**src/rtl/apb_completer_regfile.sv**
```systemverilog
// APB3 completer with a small 16-bit register file and programmable wait states.
// Optional PSLVERR output is enabled by defining APB_COMPLETER_PSLVERR_EN.
module apb_completer_regfile #(
  parameter int          NUM_REGS = 8,
  parameter logic [15:0] ID_VALUE = 16'hA5B0
) (
  input  logic                     PCLK,
  input  logic                     PRESET,
  input  logic                     PSEL,
  input  logic                     PENABLE,
  input  logic                     PWRITE,
  input  logic [15:0]              PADDR,
  input  logic [15:0]              PWDATA,
  output logic [15:0]              PRDATA,
  output logic                     PREADY,
  input  logic [3:0]               wait_states,
  output logic [NUM_REGS*16-1:0]   regs_o,
  output logic                     prot_err
`ifdef APB_COMPLETER_PSLVERR_EN
  ,
  output logic                     PSLVERR
`endif
);

  typedef enum logic [1:0] {S_IDLE, S_WAIT, S_DONE} state_e;

  state_e      state_q, state_d;
  logic [3:0]  cnt_q, cnt_d;
  logic [15:0] addr_q, addr_d;
  logic [15:0] wdata_q, wdata_d;
  logic [15:0] prdata_q, prdata_d;
  logic        write_q, write_d;
  logic        pready_q, pready_d;
  logic        prot_err_q, prot_err_d;
  logic        wr_en;

  logic [15:0] reg_q [1:NUM_REGS-1];

  // In IDLE a zero-wait transfer completes off the live bus; otherwise off the latched copy.
  logic [15:0] rd_addr;
  logic        rd_write;
  logic [15:0] rd_data;

  assign rd_addr  = (state_q == S_IDLE) ? PADDR  : addr_q;
  assign rd_write = (state_q == S_IDLE) ? PWRITE : write_q;

  always_comb begin
    rd_data = 16'h0000;
    if (rd_addr == 16'h0000) begin
      rd_data = ID_VALUE;
    end
    for (int i = 1; i < NUM_REGS; i++) begin
      if (rd_addr == 16'(i)) begin
        rd_data = reg_q[i];
      end
    end
  end

  always_comb begin
    state_d    = state_q;
    cnt_d      = cnt_q;
    addr_d     = addr_q;
    write_d    = write_q;
    wdata_d    = wdata_q;
    prdata_d   = prdata_q;
    prot_err_d = prot_err_q;
    pready_d   = 1'b0;
    wr_en      = 1'b0;
    case (state_q)
      S_IDLE: begin
        if (PSEL && !PENABLE) begin
          addr_d  = PADDR;
          write_d = PWRITE;
          wdata_d = PWDATA;
          cnt_d   = wait_states;
          if (wait_states == 4'd0) begin
            state_d  = S_DONE;
            pready_d = 1'b1;
            if (!rd_write) begin
              prdata_d = rd_data;
            end
          end else begin
            state_d = S_WAIT;
          end
        end else if (PSEL && PENABLE) begin
          prot_err_d = 1'b1;
        end
      end
      S_WAIT: begin
        if (!PSEL || !PENABLE) begin
          prot_err_d = 1'b1;
          state_d    = S_IDLE;
        end else begin
          cnt_d = cnt_q - 4'd1;
          if (cnt_q == 4'd1) begin
            state_d  = S_DONE;
            pready_d = 1'b1;
            if (!rd_write) begin
              prdata_d = rd_data;
            end
          end
        end
      end
      S_DONE: begin
        state_d = S_IDLE;
        if (PSEL && PENABLE) begin
          wr_en = write_q && (addr_q != 16'h0000) && (addr_q < 16'(NUM_REGS));
        end else begin
          prot_err_d = 1'b1;
        end
      end
      default: state_d = S_IDLE;
    endcase
  end

  always_ff @(posedge PCLK or posedge PRESET) begin
    if (PRESET) begin
      state_q    <= S_IDLE;
      cnt_q      <= 4'd0;
      addr_q     <= 16'h0000;
      write_q    <= 1'b0;
      wdata_q    <= 16'h0000;
      prdata_q   <= 16'h0000;
      pready_q   <= 1'b0;
      prot_err_q <= 1'b0;
    end else begin
      state_q    <= state_d;
      cnt_q      <= cnt_d;
      addr_q     <= addr_d;
      write_q    <= write_d;
      wdata_q    <= wdata_d;
      prdata_q   <= prdata_d;
      pready_q   <= pready_d;
      prot_err_q <= prot_err_d;
    end
  end

  always_ff @(posedge PCLK or posedge PRESET) begin
    if (PRESET) begin
      for (int i = 1; i < NUM_REGS; i++) begin
        reg_q[i] <= 16'h0000;
      end
    end else if (wr_en) begin
      for (int i = 1; i < NUM_REGS; i++) begin
        if (addr_q == 16'(i)) begin
          reg_q[i] <= wdata_q;
        end
      end
    end
  end

  for (genvar gi = 0; gi < NUM_REGS; gi++) begin : g_regs_out
    if (gi == 0) begin : g_id
      assign regs_o[15:0] = ID_VALUE;
    end else begin : g_rw
      assign regs_o[16*gi +: 16] = reg_q[gi];
    end
  end

  assign PRDATA   = prdata_q;
  assign PREADY   = pready_q;
  assign prot_err = prot_err_q;

`ifdef APB_COMPLETER_PSLVERR_EN
  logic slverr_q;
  logic addr_ok;

  assign addr_ok = rd_addr < 16'(NUM_REGS);

  // Raised only alongside PREADY, so it clears automatically when DONE is left.
  always_ff @(posedge PCLK or posedge PRESET) begin
    if (PRESET) begin
      slverr_q <= 1'b0;
    end else begin
      slverr_q <= pready_d && (!addr_ok || (rd_write && (rd_addr == 16'h0000)));
    end
  end

  assign PSLVERR = slverr_q;
`endif

endmodule

```
**config.mk**
```make
export PLATFORM = asap7
export DESIGN_NAME = apb_completer_regfile
export DESIGN_NICKNAME = d
export VERILOG_FILES = /design/src/rtl/apb_completer_regfile.sv
export SDC_FILE = /design/constraint.sdc
export NUM_CORES = 1
export LEC_CHECK = 0
export ABC_AREA = 1
export BUFFER_PORTS_ARGS = -buffer_cell BUFx2_ASAP7_75t_R
export CAP_MARGIN = 15
export CORE_MARGIN = 1
export CORE_UTILIZATION = 55
export CORNER = WC
export DETAILED_ROUTE_END_ITERATION = 12
export PLACE_DENSITY_LB_ADDON = 0.08
export SETUP_SLACK_MARGIN = 30.0
export SYNTH_ARGS = -nofsm -noshare
export SYNTH_HDL_FRONTEND = slang
export SYNTH_SLANG_ARGS = --single-unit
```
**constraint.sdc**
```tcl
# times in ps, capacitances in fF
create_clock -name PCLK -period 2550 [get_ports PCLK]
set_clock_uncertainty 10 [all_clocks]
set_input_delay 382.5 -clock PCLK [delete_from_list [all_inputs] [get_ports PCLK]]
set_output_delay 382.5 -clock PCLK [all_outputs]
set_load 1 [all_outputs]
```
; ---- Yosys cells after proc, flatten, opt, wreduce, memory -nomap -nowiden
; Index checks and enable logic that the tools add are counted.
[totals]
register_bits = 169
inputBits = 41
[op_classes]
n_addsub = 1
order_cmp = 1
n_eq_ne = 26
mux = 36
n_reduce_logical = 25
[ops]
columns = cell, n
row1 = 16-bit two-way mux, 14
row2 = 16-bit by 3-bit equality test with 1-bit output (second input constant), 8
row3 = 16-bit by 2-bit equality test with 1-bit output (second input constant), 4
row4 = 16-bit by 1-bit equality test with 1-bit output (second input constant), 2
row5 = 16-bit case mux with 2 select lines, 1
row6 = 2-bit AND reduction, 9
row7 = 16-bit zero test, 1
row8 = 16-bit by 4-bit less-than comparator with 1-bit output (second input constant), 1
row9 = 16-bit nonzero test, 1
row10 = 1-bit two-way mux, 11
row11 = 2-bit inequality test (second input constant), 5
row12 = 5-bit AND reduction, 2
row13 = 2-bit two-way mux, 4
row14 = 4-bit two-way mux, 2
row15 = 4-bit case mux with 2 select lines, 1
row16 = 2-bit by 1-bit inequality test with 1-bit output (second input constant), 3
row17 = 4-bit by 1-bit equality test with 1-bit output (second input constant), 1
row18 = 1-bit logical AND, 4
row19 = 4-bit zero test, 1
row20 = 2-bit case mux with 2 select lines, 1
row21 = 4-bit by 1-bit subtractor with 4-bit output (second input constant), 1
row22 = 3-bit inequality test (second input constant), 1
row23 = 1-bit case mux with 3 select lines, 1
row24 = 3-bit AND reduction, 1
row25 = 8 further kinds, 9

; ---- Logic depth before layout (Yosys ltp)
; Gate-level depths: netlist (run 1).
[logic_depth]
depth_word = 15
mapped_depth = 14
mapped_depth_nobuf = 11

; ---- Least setup slack after synthesis (run 1)
; Ideal clock, no wire load.
[synth_timing]
path_kind = input port to flip-flop
from = input port PSEL
to = register prdata_q[9], in the netlist PRDATA[9]
arrival_ps = 720.9
slack_ps = 1782.4
cell_stages = 12
path_cell_list = AND2x2 > INVx1 > NOR2x1 > NOR2x1 > INVx1 > OA21x2 > INVx1 > NOR2x1 > INVx1 > BUFx2 > AO21x1 > OAI21x1
[synth_via]
elab_chain_cells = 4
word_cells_on_any_way = 6
cone_classes = eq/ne (2) / reduce/logical (4)
[synth_rtl]
columns = item, line_no
row1 = start: declaration, 9  ; input logic PSEL,
row2 = 1-bit zero test, 90  ; if (!PSEL || !PENABLE) begin
row3 = 1-bit logical OR, 90
row4 = 2-bit inequality test (no source line), -
row5 = 5-bit AND reduction (no source line) *, -
row6 = end signal: assignment, 132  ; prdata_q <= prdata_d;
row7 = end: declaration, 31  ; logic [15:0] prdata_q, prdata_d;
; Mark *: on every way between the ends. The rest lies on a longest branch, timed or not.
; A chain may end at the register's enable or synchronous reset.

; ---- Worst setup path in the final report (run 1)
[layout_timing]
from = input port PSEL
to = register prdata_q[12], in the netlist PRDATA[12]
; Same word-level chain as after synthesis.

==> summary.md, run 1 <==
| Metric | Value |
|---|---|
| CP Data Required Time | 2625 ps |
| TNS Setup | 0 ps |
| Core area | 239 µm² |
| Xor/xnor share of the synthesized area | 0% |
| RSZ-0062 raised after global routing | false |
| WHS Path Cells | 1 |
| Grt ovf | 0 |
| PwrDens | 869 mW/mm² |
| Maximum vdd drop | 425 µV |
| Number of library cell types mapped by synthesis | 31 |
| Final setup vio count | 0 |
| Syn Inst Count | 978 |
| # port buffers | 170 |
| First-pass GRT wire length | 4630 µm |
| Max_cap viols | 0 |
| CP Class | in2reg |
| CP Capture Type | register |
| WL/cell | 2.11 µm |
| Detailed placement HPWL | 2280 µm |
| Critical Path Most Common Cell | INVx1 |
| Status | finished clean |
| Pleak | 1700 nW |
| Synthesized flop and latch total | 169 |
| PnR worst setup slack | 1456 ps |
| Final GP Congestion | 0.563 |
| Clock transition at path regs | 25 ps |
| M2 WL | 927 µm |
| CTS Hold Bufs | 0 |
| WL final | 3000 µm |
| First DRT Iteration DRCs | 178 |
| CTS buffer count | 17 |
| DRC errors left | 0 |
| Post-Place Worst Slack | 1341 ps |
| Layout cell share with drive strength beyond 1 | 20.3% |
| Slew margin rel. | 14.4% |
| Simple-gate share of the synthesized area | 19.9% |
| Root buf cell | BUFx4 |
| Period Utilization, post-route | 42.9% |
| Largest family of logic cells by synthesized area | compound AO/OA/AOI/OAI gates |
| Antenna diode count | 0 |
| Sequential cell area | 64.1 µm² |
| Clock period minus worst slack | 1094 ps |
| Seq/Total Area, Yosys | 47.8% |
| Fill count | 1381 |
| CP Max Fanout | 30 |
| Syn_area_per_cell | 0.137 µm² |
| Top FF cell, synth | DFFASRHQNx1 |
| Area Growth Syn to Fin | 18.5% |
| Ports | 187 |
| Yosys top cell area share | 47.8% |
| Hold Crit Class | reg2reg |
| Row count | 57 |
| H-tree depth | 4 |
| Dominant cells by area after synthesis | DFFASRHQNx1 (48%), NOR2x1 (9.1%), AO21x1 (6.8%) |
| Full die area | 310 µm² |
| Clock latency on the worst-skew pair | 127 ps |
| Area leader, netlist | DFFASRHQNx1 |
| Largest net degree at the start of global routing | 74 |
| Clk sinks | 169 |
| CTS tree | built |
| Number of global-route vias before repair | 8680 |
| Total GRT Usage | 12.0% |
| Hold_ws | 85.9 ps |
| Fraction of registers with async set/reset | 100% |
| Synthesized area | 134 µm² |
| Max Freq | 914 MHz |
| Post_cts resized | 0 |
| Net count, final | 1336 |
| Post-CTS setup buffers | 0 |
| Die width | 17.6 µm |
| Antenna violation net count after detailed routing | 0 |
| Fin. max-slew vios | 0 |
| Routed vias | 9411 |
| Synth Warn # | 1 |
| Area share of fa/ha/maj cells after synthesis | 0% |
| Vert. Die Dim | 17.6 µm |
| Count leader, synth | INVx1 |
| Final hold vios | 0 |
| CP max stage delay | 146 ps |
| Slowest cell on crit path | AND2x2 |
| CP arrival | 1169 ps |
| Post-synth top cells | INVx1 (170), DFFASRHQNx1 (169), NOR2x1 (140) |
| M3 Wirelength | 1640 µm |
| Least-Margin Pin Slew | 274 ps |
| Crit-path cells | BUFx2 > INVx1 > NOR2x1 > AND2x2 > NOR2x1 > INVx1 > OA21x2 > INVx1 > NOR2x1 > BUFx2 > INVx1 > AO21x1 > OAI21x1 |
| M4 WL | 326 µm |
| Worst reg-to-reg path cell count | 11 |
| Pre-antenna DRT Iters | 4 |
| Clock buffer depth | 2 |
| Vias/cell | 6.62 |
| Startpoint types | primary input |
| Initial core utilization | 56.0% |
| Area of the multi-input gates | 56.6 µm² |
| Compound-Gate Fraction of Synth Area | 22.3% |
cell type report:
type	instances	area share, %
tie cells	185	5.09
multi-input cells	566	35.6
clock inverters	13	1.37
flip-flops and latches	169	40.3
clock buffers	19	2.29
well taps	114	2.09
repair buffers	183	8.44
inverters	173	4.84
cell usage in the layout, fill, tap and decap left out, types with 6 or more instances in the layout:
cell type	netlist	final
DFFASRHQNx1	169	169
OA21x2	31	31
AOI22x1	7	7
AOI21x1	43	43
AO21x1	105	105
TIELOx1	1	9
OAI22x1	9	9
OAI21x1	71	71
BUFx10	0	17
NAND2x1	85	85
AND3x1	27	27
INVx1	170	169
TIEHIx1	1	176
NOR2x1	140	140
OR3x1	6	6
AND2x2	10	10
AOI221x1	7	7
BUFx2	61	181
NAND3x1	12	12
registers in the layout, summed over array words and instances, names as in the netlist:
| name | cells |
|---|---|
| PRDATA | 16 |
| PREADY | 1 |
| addr_q | 16 |
| cnt_q | 4 |
| prot_err | 1 |
| regs_o | 112 |
| state_q | 2 |
| wdata_q | 16 |
| write_q | 1 |
worst paths after layout:
path | start | to | slack, ps
setup / recovery | PSEL | PRDATA[12] | 1456
hold / removal | wdata_q[13] | regs_o[29] | 86
setup reg to reg | state_q[1] | PRDATA[12] | 1630
hold reg to reg | wdata_q[13] | regs_o[29] | 86
max in group asynchronous | PRESET | regs_o[44] | 1836
min in group asynchronous | PRESET | regs_o[28] | 278
critical path: cells and delay by family:
| kind | cells | cell delay [ps] |
|---|---|---|
| compound gates | 3 | 119 |
| buf+inv | 6 | 311 |
| simple gates | 4 | 333 |
power breakdown:
group	switching [W]	leakage [nW]	internal [W]	total, W
clock network	0.0000256	97.3	0.0000258	0.0000515
logic	0.0000156	1180	0.0000102	0.0000269
registers	0.00000460	416	0.0000547	0.0000597
cell families after synthesis:
group                  after synthesis
AOI/OAI and AO/OA                  277
buffers and inverters              241
DFF                                169
other                                2
and+or+nand+nor                    289
through the flow:
step	area, µm²	util (%)	total power, W	instances
3_3_place_gp	153	64.0	0.0000876	1390
4_1_cts	159	66.4	0.000138	1422
5_1_grt	159	66.4	0.000142	1422
2_1_floorplan	142	-	0.0000818	1161
3_5_place_dp	153	64.0	0.0000878	1390
6_report	159	66.4	0.000138	1422
metal layers:
metal | vias to the layer above | part of all wire (%) | global-route usage (%)
M2 | 5157 | 31 | 25.2
M1 | 3516 | - | -
M7 | - | 0 | 0
M6 | 0 | 0 | 0
M3 | 614 | 55 | 26.9
M5 | 0 | 3.7 | 3.24
M4 | 124 | 11 | 2.95
Power figures use the tool's default switching activity.
==> run 2, diff against run 1 <==
--- a/config.mk
+++ b/config.mk
@@ -5,7 +5,7 @@
 export SDC_FILE = /design/constraint.sdc
 export NUM_CORES = 1
 export LEC_CHECK = 0
-export ABC_AREA = 1
+export ABC_AREA = 0
 export BUFFER_PORTS_ARGS = -buffer_cell BUFx2_ASAP7_75t_R
 export CAP_MARGIN = 15
 export CORE_MARGIN = 1
==> constraint.sdc (replaced) <==
# times in ps, capacitances in fF
create_clock -name PCLK -period 1040 [get_ports PCLK]
set_clock_uncertainty 10 [all_clocks]
set_input_delay 156 -clock PCLK [delete_from_list [all_inputs] [get_ports PCLK]]
set_output_delay 156 -clock PCLK [all_outputs]
set_load 1 [all_outputs]
==> run 2 against run 1 <==
Compared with the run above: via count grew 3.4%; first-iteration DRC count increased by 59%; flip-flop and latch count unchanged; sequential share of layout area up 1.0 points; total power rose to 2.7 times the previous value; register-to-register slack worse by 1300 ps; final area decreased by 2.5%; worst setup slack lost 1100 ps; largest cell class unchanged.
==> summary.md, run 2 <==
| Metric | Value |
|---|---|
| Commonest non-fill, non-tap cells in the layout | BUFx2 (181), TIEHIx1 (176), DFFASRHQNx1 (169) |
| Clk sinks | 169 |
| Post-route insts no fill | 1362 |
| Area Growth Syn to Fin | 18.7% |
| First-pass GRT wire length | 4650 µm |
| Final setup vio count | 0 |
| Pleak | 1490 nW |
| Full die area | 303 µm² |
| Clock transition at path regs | 28 ps |
| CP Class | reg2reg |
| Status | finished clean |
| Slew margin rel. | 4.75% |
| Pre-antenna DRT Iters | 4 |
| Post_cts resized | 0 |
| Dominant cells by area after synthesis | DFFASRHQNx1 (49%), OA21x2 (12%), NAND2x1 (9.9%) |
| Commonest non-fill, non-tap cell in the layout | BUFx2 |
| Fraction of registers with async set/reset | 100% |
| CTS buffer count | 17 |
| Clock period minus worst slack | 714 ps |
| Clock power frac | 35.1% |
| Vias/cell | 7.15 |
| Row count | 56 |
| Hold Crit Class | in2reg |
| Count leader, synth | DFFASRHQNx1 |
| WL/cell | 2.22 µm |
| Top FF cell, synth | DFFASRHQNx1 |
| CP Capture Type | register |
| # port buffers | 170 |
| Post-placement cell count | 1330 |
| Max FFs per register | 112 |
| Layout cell share with drive strength beyond 1 | 35.0% |
| Placed instance area | 149 µm² |
| CP Max Fanout | 19 |
| CTS Hold Bufs | 0 |
| Sw Ratio | 33.6% |
| CTS tree | built |
| Synthesized area | 131 µm² |
| H-tree depth | 4 |
| Least-Margin Pin Slew | 305 ps |
| Synthesized flop and latch total | 169 |
| Largest net degree at the start of global routing | 84 |
| Post-CTS setup buffers | 0 |
| Vert. Die Dim | 17.4 µm |
| Number of library cell types mapped by synthesis | 36 |
| Max Freq | 1400 MHz |
| Antenna violation net count after detailed routing | 0 |
| Clock latency on the worst-skew pair | 127 ps |
| Core area | 232 µm² |
| CP arrival | 798 ps |
| Max_cap viols | 0 |
| Post-synth top cells | DFFASRHQNx1 (169), OA21x2 (154), NAND2x1 (148) |
| Routed vias | 9735 |
| Area leader, netlist | DFFASRHQNx1 |
| Startpoint types | register |
| Total GRT Usage | 12.1% |
| Number of global-route vias before repair | 8773 |
| Yosys top cell area share | 49.0% |
| Syn_area_per_cell | 0.140 µm² |
| First DRT Iteration DRCs | 283 |
| Root buf cell | BUFx4 |
| Final hold vios | 0 |
| CP Data Required Time | 1124 ps |
| Final core occ | 66.9% |
| Syn Inst Count | 932 |
| Ports | 187 |
| Seq/Total Area, Yosys | 49.0% |
| Grt ovf | 0 |
| Final instance area | 155 µm² |
| Clock buffer depth | 2 |
| RSZ-0062 raised after global routing | false |
| TNS Setup | 0 ps |
| DRC errors left | 0 |
| Maximum vdd drop | 942 µV |
| Final GP Congestion | 0.581 |
| Period Utilization, post-route | 68.7% |
| PwrDens | 2420 mW/mm² |
| Detailed placement HPWL | 2270 µm |
| Switch Pwr | 0.000126 W |
| WL final | 3020 µm |
| Die width | 17.4 µm |
| Int Power | 0.000248 W |
| Comb pwr share | 20.2% |
| Flop pwr share | 44.7% |
| Antenna diode count | 0 |
| Initial core utilization | 56.3% |
| Fin. max-slew vios | 0 |
| Synth Warn # | 1 |
| Net count, final | 1278 |
-- run 2: cell count changes after synthesis, moves of 25 or more --
cell | previous run | this run
NAND2x1 | 85 | 148
OA211x2 | 0 | 25
NOR2x1 | 140 | 10
OA21x2 | 31 | 154
OAI21x1 | 71 | 10
AO21x1 | 105 | 30
-- run 2: power by group through the flow --
stage | Sequential (W) | Clock [W] | Combinational [W]
global route | 0.000169 | 0.000137 | 0.0000807
detailed placement | 0.000170 | 0 | 0.0000759
CTS | 0.000167 | 0.000132 | 0.0000762
floorplan | 0.000157 | 0 | 0.0000677
finish | 0.000168 | 0.000132 | 0.0000759
global placement | 0.000170 | 0 | 0.0000753
-- run 2: layout make-up --
cell class,instances,area [µm²]
clock inverter,13,1.98
inverter,147,6.47
timing repair buffer,182,13.3
tie,185,8.09
fill,1328,76.9
tap,112,3.27
clock buffer,19,3.72
sequential,169,64.1
multi-input combinational,535,54.1
-- run 2: worst paths after layout --
kind | cells after the start | end | from | slack, ps
worst max-delay path | 7 | regs_o[51] | state_q[0] | 326
worst min-delay path | 2 | wdata_q[4] | PWDATA[4] | 50
worst max register to register | 7 | regs_o[51] | state_q[0] | 326
worst min register to register | 1 | prot_err | prot_err | 75
max in group asynchronous | 3 | regs_o[98] | PRESET | 710
min in group asynchronous | 2 | wdata_q[12] | PRESET | 64
-- run 2: worst max-delay path, cell delays in order (launching register included) --
cell and delay [ps]:
DFFASRHQNx1 128, INVx1 57, OR4x1 72, OR4x1 60, OR3x1 64, NOR2x1 125, BUFx2 109, OA21x2 50
-- run 2: logic make-up after synthesis --
| logic type | after synthesis | share of synthesized area [%] |
|---|---|---|
| and+or+nand+nor | 257 | 18.0 |
| xor gates and xnor gates | 1 | 0.123 |
| AOI/OAI and AO/OA | 277 | 23.3 |
| other | 2 | 0.0670 |
| buffers and inverters | 226 | 9.46 |
| DFF | 169 | 49.0 |
-- run 2: layer usage --
layer	vias up	wire, µm	global-route usage (%)
M7	-	0	0
M6	0	0	0
M5	0	97	3.06
M4	121	425	3.67
M3	774	1400	23.0
M2	5379	1090	30.4
M1	3461	-	-
-- run 2: through the flow --
stage / hold slack, ps / worst slack, ps / total power (W)
2_1_floorplan: 67.8 / 62.4 / 0.000225
3_5_place_dp: 71.6 / 310 / 0.000246
3_3_place_gp: 71.8 / 318 / 0.000245
4_1_cts: 48.3 / 330 / 0.000376
5_1_grt: 41.2 / 307 / 0.000387
6_report: 50.3 / 326 / 0.000375
==> run 3, diff against run 2 <==
--- a/config.mk
+++ b/config.mk
@@ -5,11 +5,11 @@
 export SDC_FILE = /design/constraint.sdc
 export NUM_CORES = 1
 export LEC_CHECK = 0
-export ABC_AREA = 0
+export ABC_AREA = 1
 export BUFFER_PORTS_ARGS = -buffer_cell BUFx2_ASAP7_75t_R
 export CAP_MARGIN = 15
 export CORE_MARGIN = 1
-export CORE_UTILIZATION = 55
+export CORE_UTILIZATION = 52
 export CORNER = WC
 export DETAILED_ROUTE_END_ITERATION = 12
 export PLACE_DENSITY_LB_ADDON = 0.08
==> constraint.sdc (replaced) <==
# times in ps, capacitances in fF
create_clock -name PCLK -period 580 [get_ports PCLK]
set_clock_uncertainty 10 [all_clocks]
set_input_delay 87 -clock PCLK [delete_from_list [all_inputs] [get_ports PCLK]]
set_output_delay 87 -clock PCLK [all_outputs]
set_load 1 [all_outputs]
==> run 3 against run 2 <==
Compared with the run above: wire length rose by 6.2%; largest power group unchanged; largest cell class unchanged; worst hold slack worse by 48 ps; non-clock buffer count grew 54; flip-flop and latch count is the same; final area grew 6.1%; sequential share of layout area shrank 2.4 points; combinational power rose by 65%; critical path depth grew 4; count of clock-buffer cells in the layout decreased by 1; critical path type unchanged.
==> summary.md, run 3 (synthesis results as in run 1) <==
| Metric | Value |
|---|---|
| Final hold vios | 0 |
| DRC errors left | 0 |
| Final GP Congestion | 0.579 |
| Area Growth Syn to Fin | 22.7% |
| PwrDens | 3790 mW/mm² |
| Slowest cell on crit path | DFFASRHQNx1 |
| Ports | 187 |
| Number of global-route vias before repair | 9008 |
| Net count, final | 1389 |
| Final setup vio count | 0 |
| Clock buffer depth | 2 |
| Max FFs per register | 112 |
| Pleak | 1810 nW |
| Largest net degree at the start of global routing | 68 |
| Slew margin rel. | 34.5% |
| Commonest non-fill, non-tap cells in the layout | BUFx2 (217), TIEHIx1 (176), DFFASRHQNx1 (169) |
| First DRT Iteration DRCs | 176 |
| Clock latency on the worst-skew pair | 129 ps |
| First-pass GRT wire length | 4900 µm |
| Die width | 18.1 µm |
| Full die area | 326 µm² |
| Max Freq | 1880 MHz |
| CP max stage delay | 106 ps |
| H-tree depth | 4 |
| CP delay by family, top | simple AND/OR/NAND/NOR gates |
| Commonest non-fill, non-tap cell in the layout | BUFx2 |
| Clk sinks | 169 |
| Final core occ | 64.6% |
| Status | finished clean |
| CP Capture Type | register |
| CP Class | reg2reg |
| Antenna violation net count after detailed routing | 0 |
| Period Utilization, post-route | 91.8% |
| CP Max Fanout | 13 |
| Root buf cell | BUFx4 |
| Fin. max-slew vios | 0 |
| Pre-antenna DRT Iters | 4 |
| WL final | 3200 µm |
| Detailed placement HPWL | 2500 µm |
| CP arrival | 616 ps |
| Routed vias | 9799 |
| Grt ovf | 0 |
| Core area | 255 µm² |
| Clock period minus worst slack | 532 ps |
| Least-Margin Pin Slew | 210 ps |
| Vert. Die Dim | 18.1 µm |
| RSZ-0062 raised after global routing | true |
| TNS Setup | 0 ps |
| M3 Wirelength | 1830 µm |
| Max_cap viols | 0 |
| Buf/Inv on CP | 3 |
| WL/cell | 2.17 µm |
| # port buffers | 170 |
| Clock transition at path regs | 29 ps |
| Crit-path cells | AND2x4 > INVx2 > AOI21x1 > NOR3x2 > BUFx2 > AND2x6 > INVx5 > OA21x2 > NAND2x1 > OAI21x1 > AOI21x1 |
| Vias/cell | 6.63 |
| CTS tree | built |
| Startpoint types | register |
| Critical Path Most Common Cell | AOI21x1 |
| CP Data Required Time | 663 ps |
| Layout cell share with drive strength beyond 1 | 23.7% |
| M4 WL | 296 µm |
| Row count | 59 |
| Antenna diode count | 0 |
| Total GRT Usage | 12.1% |
| Hold Crit Class | in2async |
| M2 WL | 983 µm |
| Maximum vdd drop | 2050 µV |
| CTS buffer count | 17 |
| Initial core utilization | 52.7% |
[run 3: changes by cell type in the layout (fill, tap and decap cells not counted), sizes merged, moves of 16 or more]
| cell | delta |
|---|---|
| AND3 | +16 |
| AO21 | +75 |
| BUF | +53 |
| INV | +24 |
| NAND2 | -63 |
| NOR2 | +131 |
| OA21 | -123 |
| OA211 | -25 |
| OAI21 | +61 |
| OR4 | -18 |
[run 3: layout make-up]
| class | count | area [µm²] |
|---|---|---|
| Tap cell | 118 | 3.44 |
| Timing Repair Buffer | 236 | 17.8 |
| Multi-Input combinational cell | 566 | 57.1 |
| Clock inverter | 14 | 2.71 |
| Inverter | 173 | 7.76 |
| Fill cell | 1477 | 90.1 |
| Clock buffer | 18 | 3.57 |
| Tie cell | 185 | 8.09 |
| Sequential cell | 169 | 64.1 |
[run 3: report_power, final]
part | switching (W) | leakage (nW) | total, W | internal, W
clock network | 0.000122 | 106 | 0.000239 | 0.000116
registers | 0.0000192 | 416 | 0.000260 | 0.000240
logic | 0.0000749 | 1280 | 0.000125 | 0.0000488
[run 3: worst register-to-register path: stages, from the launching register on]
cell	delay (ps)
DFFASRHQNx1	106
AND2x4	53
INVx2	33
AOI21x1	29
NOR3x2	37
BUFx2	48
AND2x6	51
INVx5	28
OA21x2	44
NAND2x1	22
OAI21x1	19
AOI21x1	18
[run 3: timing repair]
item / CTS / global route
gates resized for setup: 4 / 12
setup endpoints to repair: 14 / 26
hold endpoints to repair: 48 / 4
setup buffers: 0 / 8
hold buffers: 26 / 4
pin swaps: 0 / 1
[run 3: path summary, 6_finish.rpt]
check | from | end | slack, ps | depth (start not counted)
hold / removal | PRESET | cnt_q[3] | 2 | 3
setup / recovery | state_q[0] | PRDATA[6] | 48 | 11
min in group PCLK | PADDR[0] | addr_q[0] | 4 | 3
max in group asynchronous | PRESET | regs_o[82] | 331 | 4
hold reg to reg | wdata_q[7] | regs_o[23] | 85 | 1
setup reg to reg | state_q[0] | PRDATA[6] | 48 | 11
[run 3: per-layer routing]
layer  GRT usage, %  up-vias  share of wire [%]
M3             28.6      640                 57
M2             24.3     5424                 31
M5             2.57        0                2.9
M6                0        0                  0
M1                -     3620                  -
M7                0        -                  0
M4             2.81      115                9.2
[run 3: per-stage QoR]
stage               area, µm²  cells  power [W]  hold slack [ps]  setup WS [ps]
floorplan                 142   1161   0.000353             87.5           34.2
global placement          155   1409   0.000385             89.8           21.9
detailed placement        155   1409   0.000385             90.1           15.0
CTS                       163   1467   0.000622            0.470           35.4
global route              165   1479   0.000642            0.707           30.2
finish                    165   1479   0.000624             2.26           47.6
